File: src/rtl/clk_meas_pkg.sv
`default_nettype none
// +----------------------------------------------------------------------------+
// | Module      : clk_meas_pkg                                                 |
// | Description : Shared state encoding and default timing constants for the  |
// |               divided-clock period meter and its companion clock divider. |
// | Revision    : 1.0  initial release                                        |
// +----------------------------------------------------------------------------+
package clk_meas_pkg;

  // Meter FSM states
  typedef enum logic [1:0] {
    ST_IDLE = 2'd0,
    ST_ARM  = 2'd1,
    ST_MEAS = 2'd2
  } meas_state_e;

  // Divider half-period constant; the divided clock period is twice this
  localparam int unsigned DIV_CONST        = 31250;
  localparam int unsigned DEFAULT_EXPECTED = 2 * DIV_CONST;
  localparam int unsigned DEFAULT_TOL      = 16;
  localparam int unsigned DEFAULT_TIMEOUT  = 131072;
  localparam int unsigned DEFAULT_LOCK_CNT = 4;

endpackage
`default_nettype wire

File: src/rtl/sync_edge_det.sv
`default_nettype none
// +----------------------------------------------------------------------------+
// | Module      : sync_edge_det                                                |
// | Description : Multi-flop synchronizer for an asynchronous input followed  |
// |               by a one-cycle rising-edge pulse on the synchronized value. |
// | Revision    : 1.0  initial release                                        |
// +----------------------------------------------------------------------------+
module sync_edge_det #(
  parameter int unsigned SYNC_STAGES = 2
) (
  input  logic clk,
  input  logic rst,
  input  logic async_i,
  output logic rise_o
);

  logic [SYNC_STAGES-1:0] sync_q;
  logic                   prev_q;

  // Shift the async input through the synchronizer chain and keep one extra
  // delayed copy of the synchronized value for edge detection
  always_ff @(posedge clk) begin
    if (rst) begin
      sync_q <= '0;
      prev_q <= 1'b0;
    end else begin
      sync_q <= {sync_q[SYNC_STAGES-2:0], async_i};
      prev_q <= sync_q[SYNC_STAGES-1];
    end
  end

  assign rise_o = sync_q[SYNC_STAGES-1] & ~prev_q;

endmodule
`default_nettype wire

File: src/rtl/clk_period_meter.sv
`default_nettype none
// +----------------------------------------------------------------------------+
// | Module      : clk_period_meter                                             |
// | Description : Measures the period of a slow asynchronous square wave in   |
// |               system-clock cycles, flags missing edges and reports lock   |
// |               after consecutive in-tolerance periods.                     |
// | Revision    : 1.0  initial release                                        |
// +----------------------------------------------------------------------------+
module clk_period_meter
  import clk_meas_pkg::*;
#(
  parameter int unsigned CNT_W       = 32,
  parameter int unsigned EXPECTED    = DEFAULT_EXPECTED,
  parameter int unsigned TOL         = DEFAULT_TOL,
  parameter int unsigned TIMEOUT     = DEFAULT_TIMEOUT,
  parameter int unsigned LOCK_CNT    = DEFAULT_LOCK_CNT,
  parameter int unsigned SYNC_STAGES = 2
) (
  input  logic             clk,
  input  logic             rst,
  input  logic             en,
  input  logic             sig_in,
  output logic [CNT_W-1:0] period,
  output logic             period_valid,
  output logic             in_range,
  output logic             timeout,
  output logic             locked
);

  // Counter value at which "TIMEOUT cycles without a rise" is reached on the
  // next edge; a rise on that same edge still wins and is measured normally
  localparam logic [CNT_W-1:0] c_TO_LIMIT   = CNT_W'(TIMEOUT - 1);
  localparam logic [CNT_W-1:0] c_CNT_ONE    = CNT_W'(1);
  // Range limits one bit wider than the counter so EXPECTED+TOL cannot wrap
  localparam logic [CNT_W:0]   c_RANGE_LO   = (EXPECTED > TOL) ? (CNT_W+1)'(EXPECTED - TOL) : '0;
  localparam logic [CNT_W:0]   c_RANGE_HI   = (CNT_W+1)'(EXPECTED + TOL);
  localparam int unsigned      c_LOCK_W     = $clog2(LOCK_CNT + 1);
  localparam logic [c_LOCK_W-1:0] c_LOCK_MAX = c_LOCK_W'(LOCK_CNT);
  localparam logic [c_LOCK_W-1:0] c_LOCK_ONE = c_LOCK_W'(1);

  meas_state_e         state_q;
  logic [CNT_W-1:0]    cnt_q;
  logic [c_LOCK_W-1:0] lock_q;
  logic [CNT_W-1:0]    period_q;
  logic                period_valid_q;
  logic                in_range_q;
  logic                timeout_q;
  logic                locked_q;

  logic                rise;
  logic [CNT_W-1:0]    cnt_inc_d;
  logic [c_LOCK_W-1:0] lock_inc_d;
  logic                in_range_d;
  logic                to_hit_d;

  sync_edge_det #(
    .SYNC_STAGES (SYNC_STAGES)
  ) u_sync_edge_det (
    .clk     (clk),
    .rst     (rst),
    .async_i (sig_in),
    .rise_o  (rise)
  );

  // Saturating increments: the counter never wraps, lock count stops at LOCK_CNT
  assign cnt_inc_d  = (cnt_q == '1) ? cnt_q : cnt_q + c_CNT_ONE;
  assign lock_inc_d = (lock_q == c_LOCK_MAX) ? lock_q : lock_q + c_LOCK_ONE;
  // cnt_q holds the period being closed when a rise arrives in MEAS
  assign in_range_d = ({1'b0, cnt_q} >= c_RANGE_LO) && ({1'b0, cnt_q} <= c_RANGE_HI);
  assign to_hit_d   = (cnt_q >= c_TO_LIMIT);

  // Measurement FSM with shared period/timeout counter and lock tracking
  always_ff @(posedge clk) begin
    if (rst) begin
      state_q        <= ST_IDLE;
      cnt_q          <= '0;
      lock_q         <= '0;
      period_q       <= '0;
      period_valid_q <= 1'b0;
      in_range_q     <= 1'b0;
      timeout_q      <= 1'b0;
      locked_q       <= 1'b0;
    end else if (!en) begin
      // Disabled: drop all measurement progress but keep the last result
      state_q        <= ST_IDLE;
      cnt_q          <= '0;
      lock_q         <= '0;
      period_valid_q <= 1'b0;
      timeout_q      <= 1'b0;
      locked_q       <= 1'b0;
    end else begin
      period_valid_q <= 1'b0;
      case (state_q)
        ST_IDLE: begin
          state_q <= ST_ARM;
          cnt_q   <= '0;
        end
        ST_ARM: begin
          if (rise) begin
            // First edge only opens a measurement window
            state_q <= ST_MEAS;
            cnt_q   <= c_CNT_ONE;
          end else if (to_hit_d) begin
            timeout_q <= 1'b1;
            locked_q  <= 1'b0;
            lock_q    <= '0;
            cnt_q     <= '0;
          end else begin
            cnt_q <= cnt_inc_d;
          end
        end
        ST_MEAS: begin
          if (rise) begin
            // Close this period and immediately start the next one
            period_q       <= cnt_q;
            period_valid_q <= 1'b1;
            in_range_q     <= in_range_d;
            timeout_q      <= 1'b0;
            lock_q         <= in_range_d ? lock_inc_d : '0;
            locked_q       <= in_range_d && (lock_inc_d == c_LOCK_MAX);
            cnt_q          <= c_CNT_ONE;
          end else if (to_hit_d) begin
            state_q   <= ST_ARM;
            timeout_q <= 1'b1;
            locked_q  <= 1'b0;
            lock_q    <= '0;
            cnt_q     <= '0;
          end else begin
            cnt_q <= cnt_inc_d;
          end
        end
        default: begin
          state_q <= ST_IDLE;
          cnt_q   <= '0;
        end
      endcase
    end
  end

  assign period       = period_q;
  assign period_valid = period_valid_q;
  assign in_range     = in_range_q;
  assign timeout      = timeout_q;
  assign locked       = locked_q;

endmodule
`default_nettype wire

File: config.mk
export PLATFORM = ihp-sg13g2
export DESIGN_NAME = clk_period_meter
export DESIGN_NICKNAME = d
export VERILOG_FILES = /design/src/rtl/clk_meas_pkg.sv /design/src/rtl/sync_edge_det.sv /design/src/rtl/clk_period_meter.sv
export SDC_FILE = /design/constraint.sdc
export NUM_CORES = 1
export LEC_CHECK = 0
export ABC_CLOCK_PERIOD_IN_PS = 3000
export BUFFER_PORTS_ARGS = -buffer_cell sg13g2_buf_4
export CORE_AREA = 24 24 120 147
export DETAILED_ROUTE_END_ITERATION = 8
export DIE_AREA = 0 0 144 171
export GPL_TIMING_DRIVEN = 1
export PLACE_DENSITY = 0.74
export SYNTH_ARGS = -nofsm -noshare
export SYNTH_HDL_FRONTEND = slang
export SYNTH_HIERARCHICAL = 1
export SYNTH_SLANG_ARGS = --single-unit
File: constraint.sdc
create_clock -name clk -period 3 [get_ports clk]
set_input_delay 0.3 -clock clk [delete_from_list [all_inputs] [get_ports clk]]
set_output_delay 0.3 -clock clk [all_outputs]
set_load 0.01 [all_outputs]
# Word level (Yosys, flattened, before mapping)
# Cells that the tools add are included.
# classes
n_addsub	2
muxes	22
n_reduce_logical	12
n_eq_ne	10
bitwise	5
order_cmp	3
# ops
cell	count
32-bit by 1-bit adder with 32-bit output (second input constant)	1
32-bit equality test (second input constant)	1
32-bit by 16-bit >= comparator with 1-bit output (second input constant)	1
32-bit by 17-bit >= comparator with 1-bit output (second input constant)	1
32-bit by 16-bit less-or-equal comparator with 1-bit output (second input constant)	1
3-bit 2-to-1 mux	5
1-bit 2-to-1 mux	10
2-bit inequality test (second input constant)	4
3-bit equality test (second input constant)	2
2-bit 2-to-1 mux	3
2-bit one-hot mux with 3 select lines	1
3-bit one-hot mux with 2 select lines	1
3-bit AND reduction	2
3-bit OR reduction	2
5-bit OR reduction	1
1-bit inverter	4
1-bit one-hot mux with 2 select lines	2
2-bit OR reduction	2
3-bit by 1-bit adder with 3-bit output (second input constant)	1
3-bit inequality test (second input constant)	1
2-bit by 1-bit equality test with 1-bit output (second input constant)	1
2-bit equality test (second input constant)	1
1-bit logical AND	2
2-bit zero test	1
3 further kinds	3
# word_totals
out_inout_bits	36
ff_bits	76
elab_cells	65
inputBits	4

# Longest topological paths before layout
# Gate-level depths: netlist of run 1.
# logic_depth
ltp_word	6
mapped_depth	8

# Modules after synthesis
# Netlist of run 1, hierarchy kept.
# by_module_without_submodules
mod	area_per_inst_um2	cells_per_inst	n_inst
clk_period_meter	5973.0	339	1
sync_edge_det	197.8	8	1

# Least setup slack after synthesis of run 1
# Ideal clock, no wire load.
# synth_timing
kind	register to register
start	register cnt_q[4]
end	register cnt_q[2]
t_arrival_ps	1105
stages_incl_launch_ff	8
slack_ps	1776
synth_period_minus_slack_ps	1224
required_time_ps	2881
setup_ps	119
cell_sequence	dfrbpq_1 nand3_1 nor4_2 nand4_1 buf_4 and3_2 xnor2_1 nor2_2
# synth_via
elab_chain_cells	2
# synth_lines
element	line_no	text
from (decl)	clk_period_meter.sv:42	logic [CNT_W-1:0] cnt_q;
from (signal assigned)	clk_period_meter.sv:102	cnt_q <= c_CNT_ONE;
from (signal assigned)	clk_period_meter.sv:109	cnt_q <= cnt_inc_d;
from (signal assigned)	clk_period_meter.sv:121	cnt_q <= c_CNT_ONE;
32-bit by 17-bit >= comparator with 1-bit output	clk_period_meter.sv:70	assign to_hit_d = (cnt_q >= c_TO_LIMIT);
5-bit OR reduction (no line)	-	
# Parallel ways exist; a longest one is shown, timed or not.
# A chain may end at the register's enable or synchronous reset.

# Worst setup path in the final report of run 1
# layout_timing
start	register cnt_q[2]
end	register cnt_q[2]
# The elaborated chain is that of the path after synthesis.

==> flow_metrics.tcl, run 1 <==
set metrics [dict create \
    htreeDepth 4 \
    synth_top_cell_by_area "dfrbpq_1" \
    stdcell_count 495 \
    drv_fanout 1 \
    worstRegToRegCells 6 \
    design_area_sq_um 7760 \
    power_frac_seq 0.666 \
    insertedDiodeCount 0 \
    cts_tree "done" \
    synth_area_leaders "dfrbpq_1 60%, nand2_1 9.2%, a21oi_1 6.6%" \
    grt_pass1_vias 2624 \
    grt_pass1_wl_um 16400 \
    dp_slack_ps 1220 \
    power.density_nw_per_um2 267 \
    dr_wl_metal3_um 3640 \
    crit_chain "nand4_1 -> nor4_2 -> nand4_1 -> and3_2 -> xnor2_1 -> nor2_2" \
    period_minus_slack_ps 1820 \
    yosysUniqueCellTypes 36 \
    rows 31 \
    port_buffers 39 \
    hold_class "primary input to flip-flop" \
    grt-ovfl-total 0 \
    routedLengthmetal2_um 6170 \
    drive_gt1_frac 0.135 \
    cap_violations 0 \
    drtIter0Drc 160 \
    io_pins 40 \
    wl_per_cell_um 20.2 \
    status "finished with violations" \
    cp.required_ps 3210 \
    layout_setup_ws_ps 1180 \
    cp_slowest_cell "nand4_1" \
    place.gp.congestion 0.468 \
    groute.usage.overall 0.0587 \
    hold_viol 0 \
    slowest_delay_ps 490 \
    tightest_slew_ps 470 \
    area_growth_pct 25.8 \
    critPathCaptureType "flip-flop" \
    syn_avg_cell_area_sq_um 17.8 \
    cts_resized 0 \
    max_freq_mhz 549 \
    critPathLaunchType "flip-flop" \
    core-area_sq_um 11200 \
    rsz0062_at_grt "no" \
    final_nets 497 \
    path_delay_family "simple AND/OR/NAND/NOR gates" \
    syn_inst 347 \
    clkTransAtPathRegs_ps 30 \
    hold_depth 2 \
    crit_path_frequent_cell "nand4_1" \
    grt_max_degree 17 \
    antenna_found_initial 0 \
    setup_tns_ps 0 \
    internal_power_w 0.00179 \
    place_inst 474 \
    clockBufferDepth 2 \
    tap_cells 0 \
    ctsHoldBuffers 0 \
    min_from "sig_in" \
    die_area_sq_um 24600 \
    cts.sinks 76 \
    die_width_um 144 \
    cts_buffers 17 \
    r2r-end "cnt_q[2]" \
    relSlewSlack 0.812 \
    wl_metal4_um 220 \
    violations "max-fanout violations" \
    synth_top_area_frac 0.603 \
    synth_most_common_cell "nand2_1" \
    p_sw_frac 0.138 \
    finalSetupViolCount 0 \
    p_leak_nw 251 \
    clockRootBuffer "buf_4" \
    drt-total-wl_um 10000 \
    synth_top_cells_by_count "78 x nand2_1, 76 x dfrbpq_1, 45 x a21oi_1, 26 x nor2_1" \
    period_share 0.608 \
    initial_utilization 0.549 \
    top_layer "Metal4" \
    synth.cell_area_sq_um 6170 \
    synth_flop_cell "dfrbpq_1" \
    hpwlAfterDp_um 7860 \
    yosysWarnings 4 \
    cts_setup_buffers 0 \
    die_h_um 171 \
    dpl_cell_area_sq_um 7350 \
    num_vias 2573 \
    clkLatencyLatePin_ps 330 \
    ir_drop_v 0.00719 \
    slew_viol_final 0 \
    r2r-start "cnt_q[2]" \
    ys_seq_area_frac 0.603 \
    power_frac_clock 0.319 \
    whs_ps 123 \
    cp_max_fo 8 \
    skew_ps 5.57 \
    route.detailed.drc 0 \
    power_frac_comb 0.015 \
    min_to "u_sync_edge_det/sync_q[0]" \
    drtAntennaViolNets 0 \
    via_per_inst 5.20 \
    critPathArrivalTime_ps 2030 \
    first_pass_iters 5 \
    ys_seq_elements 76 \
    crit_buf_inv 0 \
    critPathKind "flip-flop to flip-flop" \
    power.switching_w 0.000286 \
    ff2ff_setup_slack_ps 1180 \
]
per-stage QoR:
step / power, W / util
floorplan: 0.00142 / -
global placement: 0.00143 / 0.653
detailed placement: 0.00143 / 0.653
CTS: 0.00209 / 0.690
global route: 0.00214 / 0.690
finish: 0.00208 / 0.690
cell usage in the layout, fill, tap and decap left out, drive strengths merged, types with 4 or more instances in the layout:
| cell type | n |
|---|---|
| nand4 | 10 |
| nor2b | 7 |
| nand2 | 79 |
| xor2 | 8 |
| dfrbpq | 76 |
| and2 | 6 |
| nand2b | 4 |
| inv | 11 |
| nor2 | 27 |
| nand3 | 11 |
| nor4 | 7 |
| buf | 72 |
| tiehi | 76 |
| nor3 | 7 |
| o21ai | 13 |
| a21oi | 46 |
| tielo | 15 |
| and3 | 4 |
how the worst max path moves through the flow:
stage	cells past startpoint	slack, ps	start	to
2_1_floorplan	7	1780	cnt_q[4]	cnt_q[2]
3_3_place_gp	6	1280	cnt_q[2]	cnt_q[2]
3_5_place_dp	6	1220	cnt_q[2]	cnt_q[2]
4_1_cts	6	1190	cnt_q[2]	cnt_q[2]
5_1_grt	6	1030	cnt_q[2]	cnt_q[2]
6_report	6	1180	cnt_q[2]	cnt_q[2]
state kept, by name, indices dropped and copies added (netlist names):
name	count
cnt_q	32
in_range	1
lock_q	3
locked	1
period	32
period_valid	1
state_q	2
timeout	1
u_sync_edge_det/prev_q	1
u_sync_edge_det/sync_q	2
layout make-up:
type / count / area, sq um
tie: 91 / 660
multi-input combinational: 245 / 2250
timing repair buffer: 55 / 682
fill: 589 / 3490
inverter: 7 / 38.1
clock buffer: 17 / 392
sequential: 76 / 3720
clock inverter: 4 / 21.8
routing by layer:
layer / track usage / vias to the layer above
Metal5: 0 / -
Metal4: 0.000377 / 0
Metal3: 0.0768 / 50
Metal2: 0.170 / 1085
Metal1: - / 1438
power groups by stage:
stage	Sequential (W)	Clock, W	Combinational, W
final	0.00138	0.000662	0.0000313
after global routing	0.00138	0.000717	0.0000367
after CTS	0.00138	0.000678	0.0000292
after detailed placement	0.00140	0	0.0000292
after global placement	0.00140	0	0.0000290
after floorplan	0.00139	0	0.0000218
worst register-to-register path: cells and delay by family (launching register included):
family           cells  stage delay [ps]
XOR/XNOR             1              100
flip-flops           1              270
AND/OR/NAND/NOR      5             1330
kinds of logic (layout without fill, tap and decap cells):
group | count (synthesis) | after routing | share of synthesized area
XOR/XNOR | 11 | 11 | 0.0259
other | 3 | 91 | 0.00353
AO/OA/AOI/OAI | 63 | 63 | 0.0958
buffers and inverters | 23 | 83 | 0.0291
flip-flops | 76 | 76 | 0.603
AND/OR/NAND/NOR | 171 | 171 | 0.242
(Power assumes the default switching activity.)
==> run 2, diff against run 1 <==
ABC_CLOCK_PERIOD_IN_PS = 1550   (was 3000)
CORE_AREA = 24 24 123 150   (was 24 24 120 147)
DIE_AREA = 0 0 147 174   (was 0 0 144 171)
PLACE_DENSITY = 0.73   (was 0.74)
clock period = 1.55 ns   (was 3 ns; I/O delays follow)
==> flow_metrics.tcl, run 2 (synthesis gave the netlist of run 1 again) <==
set metrics [dict create \
    die_area_sq_um 25600 \
    groute.usage.overall 0.0592 \
    area_growth_pct 27.8 \
    hold_depth 4 \
    clockRootBuffer "buf_4" \
    period_minus_slack_ps 1410 \
    cp_max_fo 8 \
    tap_cells 0 \
    setup_tns_ps 0 \
    final_common_cell "nand2_1" \
    period_share 0.908 \
    p_leak_nw 287 \
    clkTransAtPathRegs_ps 30 \
    drv_fanout 1 \
    route.detailed.drc 0 \
    dp_slack_ps 140 \
    htreeDepth 4 \
    die_h_um 174 \
    power.density_nw_per_um2 512 \
    cap_violations 0 \
    drtAntennaViolNets 0 \
    drt-total-wl_um 10300 \
    place_inst 482 \
    insertedDiodeCount 0 \
    drive_gt1_frac 0.140 \
    hpwlAfterDp_um 8090 \
    r2r-start "cnt_q[2]" \
    grt_pass1_wl_um 17000 \
    cts_tree "done" \
    cts.sinks 76 \
    ir_drop_v 0.00358 \
    first_pass_iters 4 \
    place.gp.congestion 0.483 \
    worstRegToRegCells 7 \
    rows 32 \
    initial_utilization 0.516 \
    critPathLaunchType "flip-flop" \
    io_pins 40 \
    final_nets 508 \
    min_from "en" \
    r2r-end "timeout" \
    cp.required_ps 1760 \
    via_per_inst 5.20 \
    grt-ovfl-total 0 \
    die_width_um 147 \
    critPathArrivalTime_ps 1620 \
    status "finished with violations" \
    critPathCaptureType "flip-flop" \
    relSlewSlack 0.905 \
    tightest_slew_ps 238 \
    antenna_found_initial 0 \
    port_buffers 39 \
    max_freq_mhz 711 \
    wl_per_cell_um 20.3 \
    num_vias 2629 \
    min_to "timeout" \
    cts_buffers 17 \
    hold_viol 0 \
    grt_max_degree 17 \
    whs_ps 92.2 \
    rsz0062_at_grt "no" \
    violations "max-fanout violations" \
    skew_ps 4.04 \
    clkLatencyLatePin_ps 330 \
    core-area_sq_um 12000 \
    layout_setup_ws_ps 143 \
    grt_pass1_vias 2671 \
    layout_common_cells "78 x nand2_1, 76 x dfrbpq_1, 76 x tiehi" \
    cts_resized 0 \
    slew_viol_final 0 \
    clockBufferDepth 2 \
    hold_class "primary input to flip-flop" \
    finalSetupViolCount 0 \
    critPathKind "flip-flop to flip-flop" \
    ff2ff_setup_slack_ps 140 \
    stdcell_count 506 \
    finalPower_w 0.00404 \
    drtIter0Drc 161 \
]
[run 2: cell types whose count changed in the layout (fill, tap and decap cells not counted), sizes merged]
cell / change
dlygate4sd3: +2
buf: +9
[run 2: repair_timing]
action | 4_1_cts | 5_1_grt
hold endpoints to repair | 4 | 0
setup endpoints to repair | 0 | 2
setup buffers | 0 | 1
hold buffers | 2 | 0
[run 2: where the power goes]
part | internal, W | switching, W | total, W
clock | 0.000785 | 0.000509 | 0.00129
sequential | 0.00266 | 0.0000138 | 0.00268
combinational | 0.0000183 | 0.0000458 | 0.0000641
[run 2: final cells by class]
class / instances / area, sq um
clock buffers: 17 / 392
clock inverters: 4 / 21.8
repair buffers: 66 / 807
flip-flops and latches: 76 / 3720
multi-input cells: 245 / 2250
tie cells: 91 / 660
fillers: 630 / 4070
inverters: 7 / 38.1
[run 2: per-stage QoR]
stage	utilization	cell area (sq um)
after floorplan	-	6810
after global placement	0.622	7440
after detailed placement	0.622	7440
after CTS	0.659	7880
after global routing	0.660	7890
final	0.660	7890
[run 2: worst max path at each step]
stage | start | end | depth (start not counted)
after floorplan | cnt_q[4] | cnt_q[2] | 7
after global placement | cnt_q[2] | timeout | 7
after detailed placement | cnt_q[17] | lock_q[2] | 6
after CTS | cnt_q[17] | lock_q[2] | 6
after global routing | cnt_q[4] | state_q[0] | 6
final | cnt_q[2] | timeout | 7
[run 2: critical path, cell delays in order, from the launching register on]
cell      delay (ps)
dfrbpq_1         270
nand4_1          240
nor4_2           170
buf_1            160
a21oi_2          100
or2_1            150
a21o_1           120
a21oi_1           70
[run 2: layer usage]
| metal | track usage | wire [um] |
|---|---|---|
| Metal2 | 0.168 | 6410 |
| Metal3 | 0.0775 | 3610 |
| Metal4 | 0.00176 | 249 |
| Metal5 | 0 | 26 |
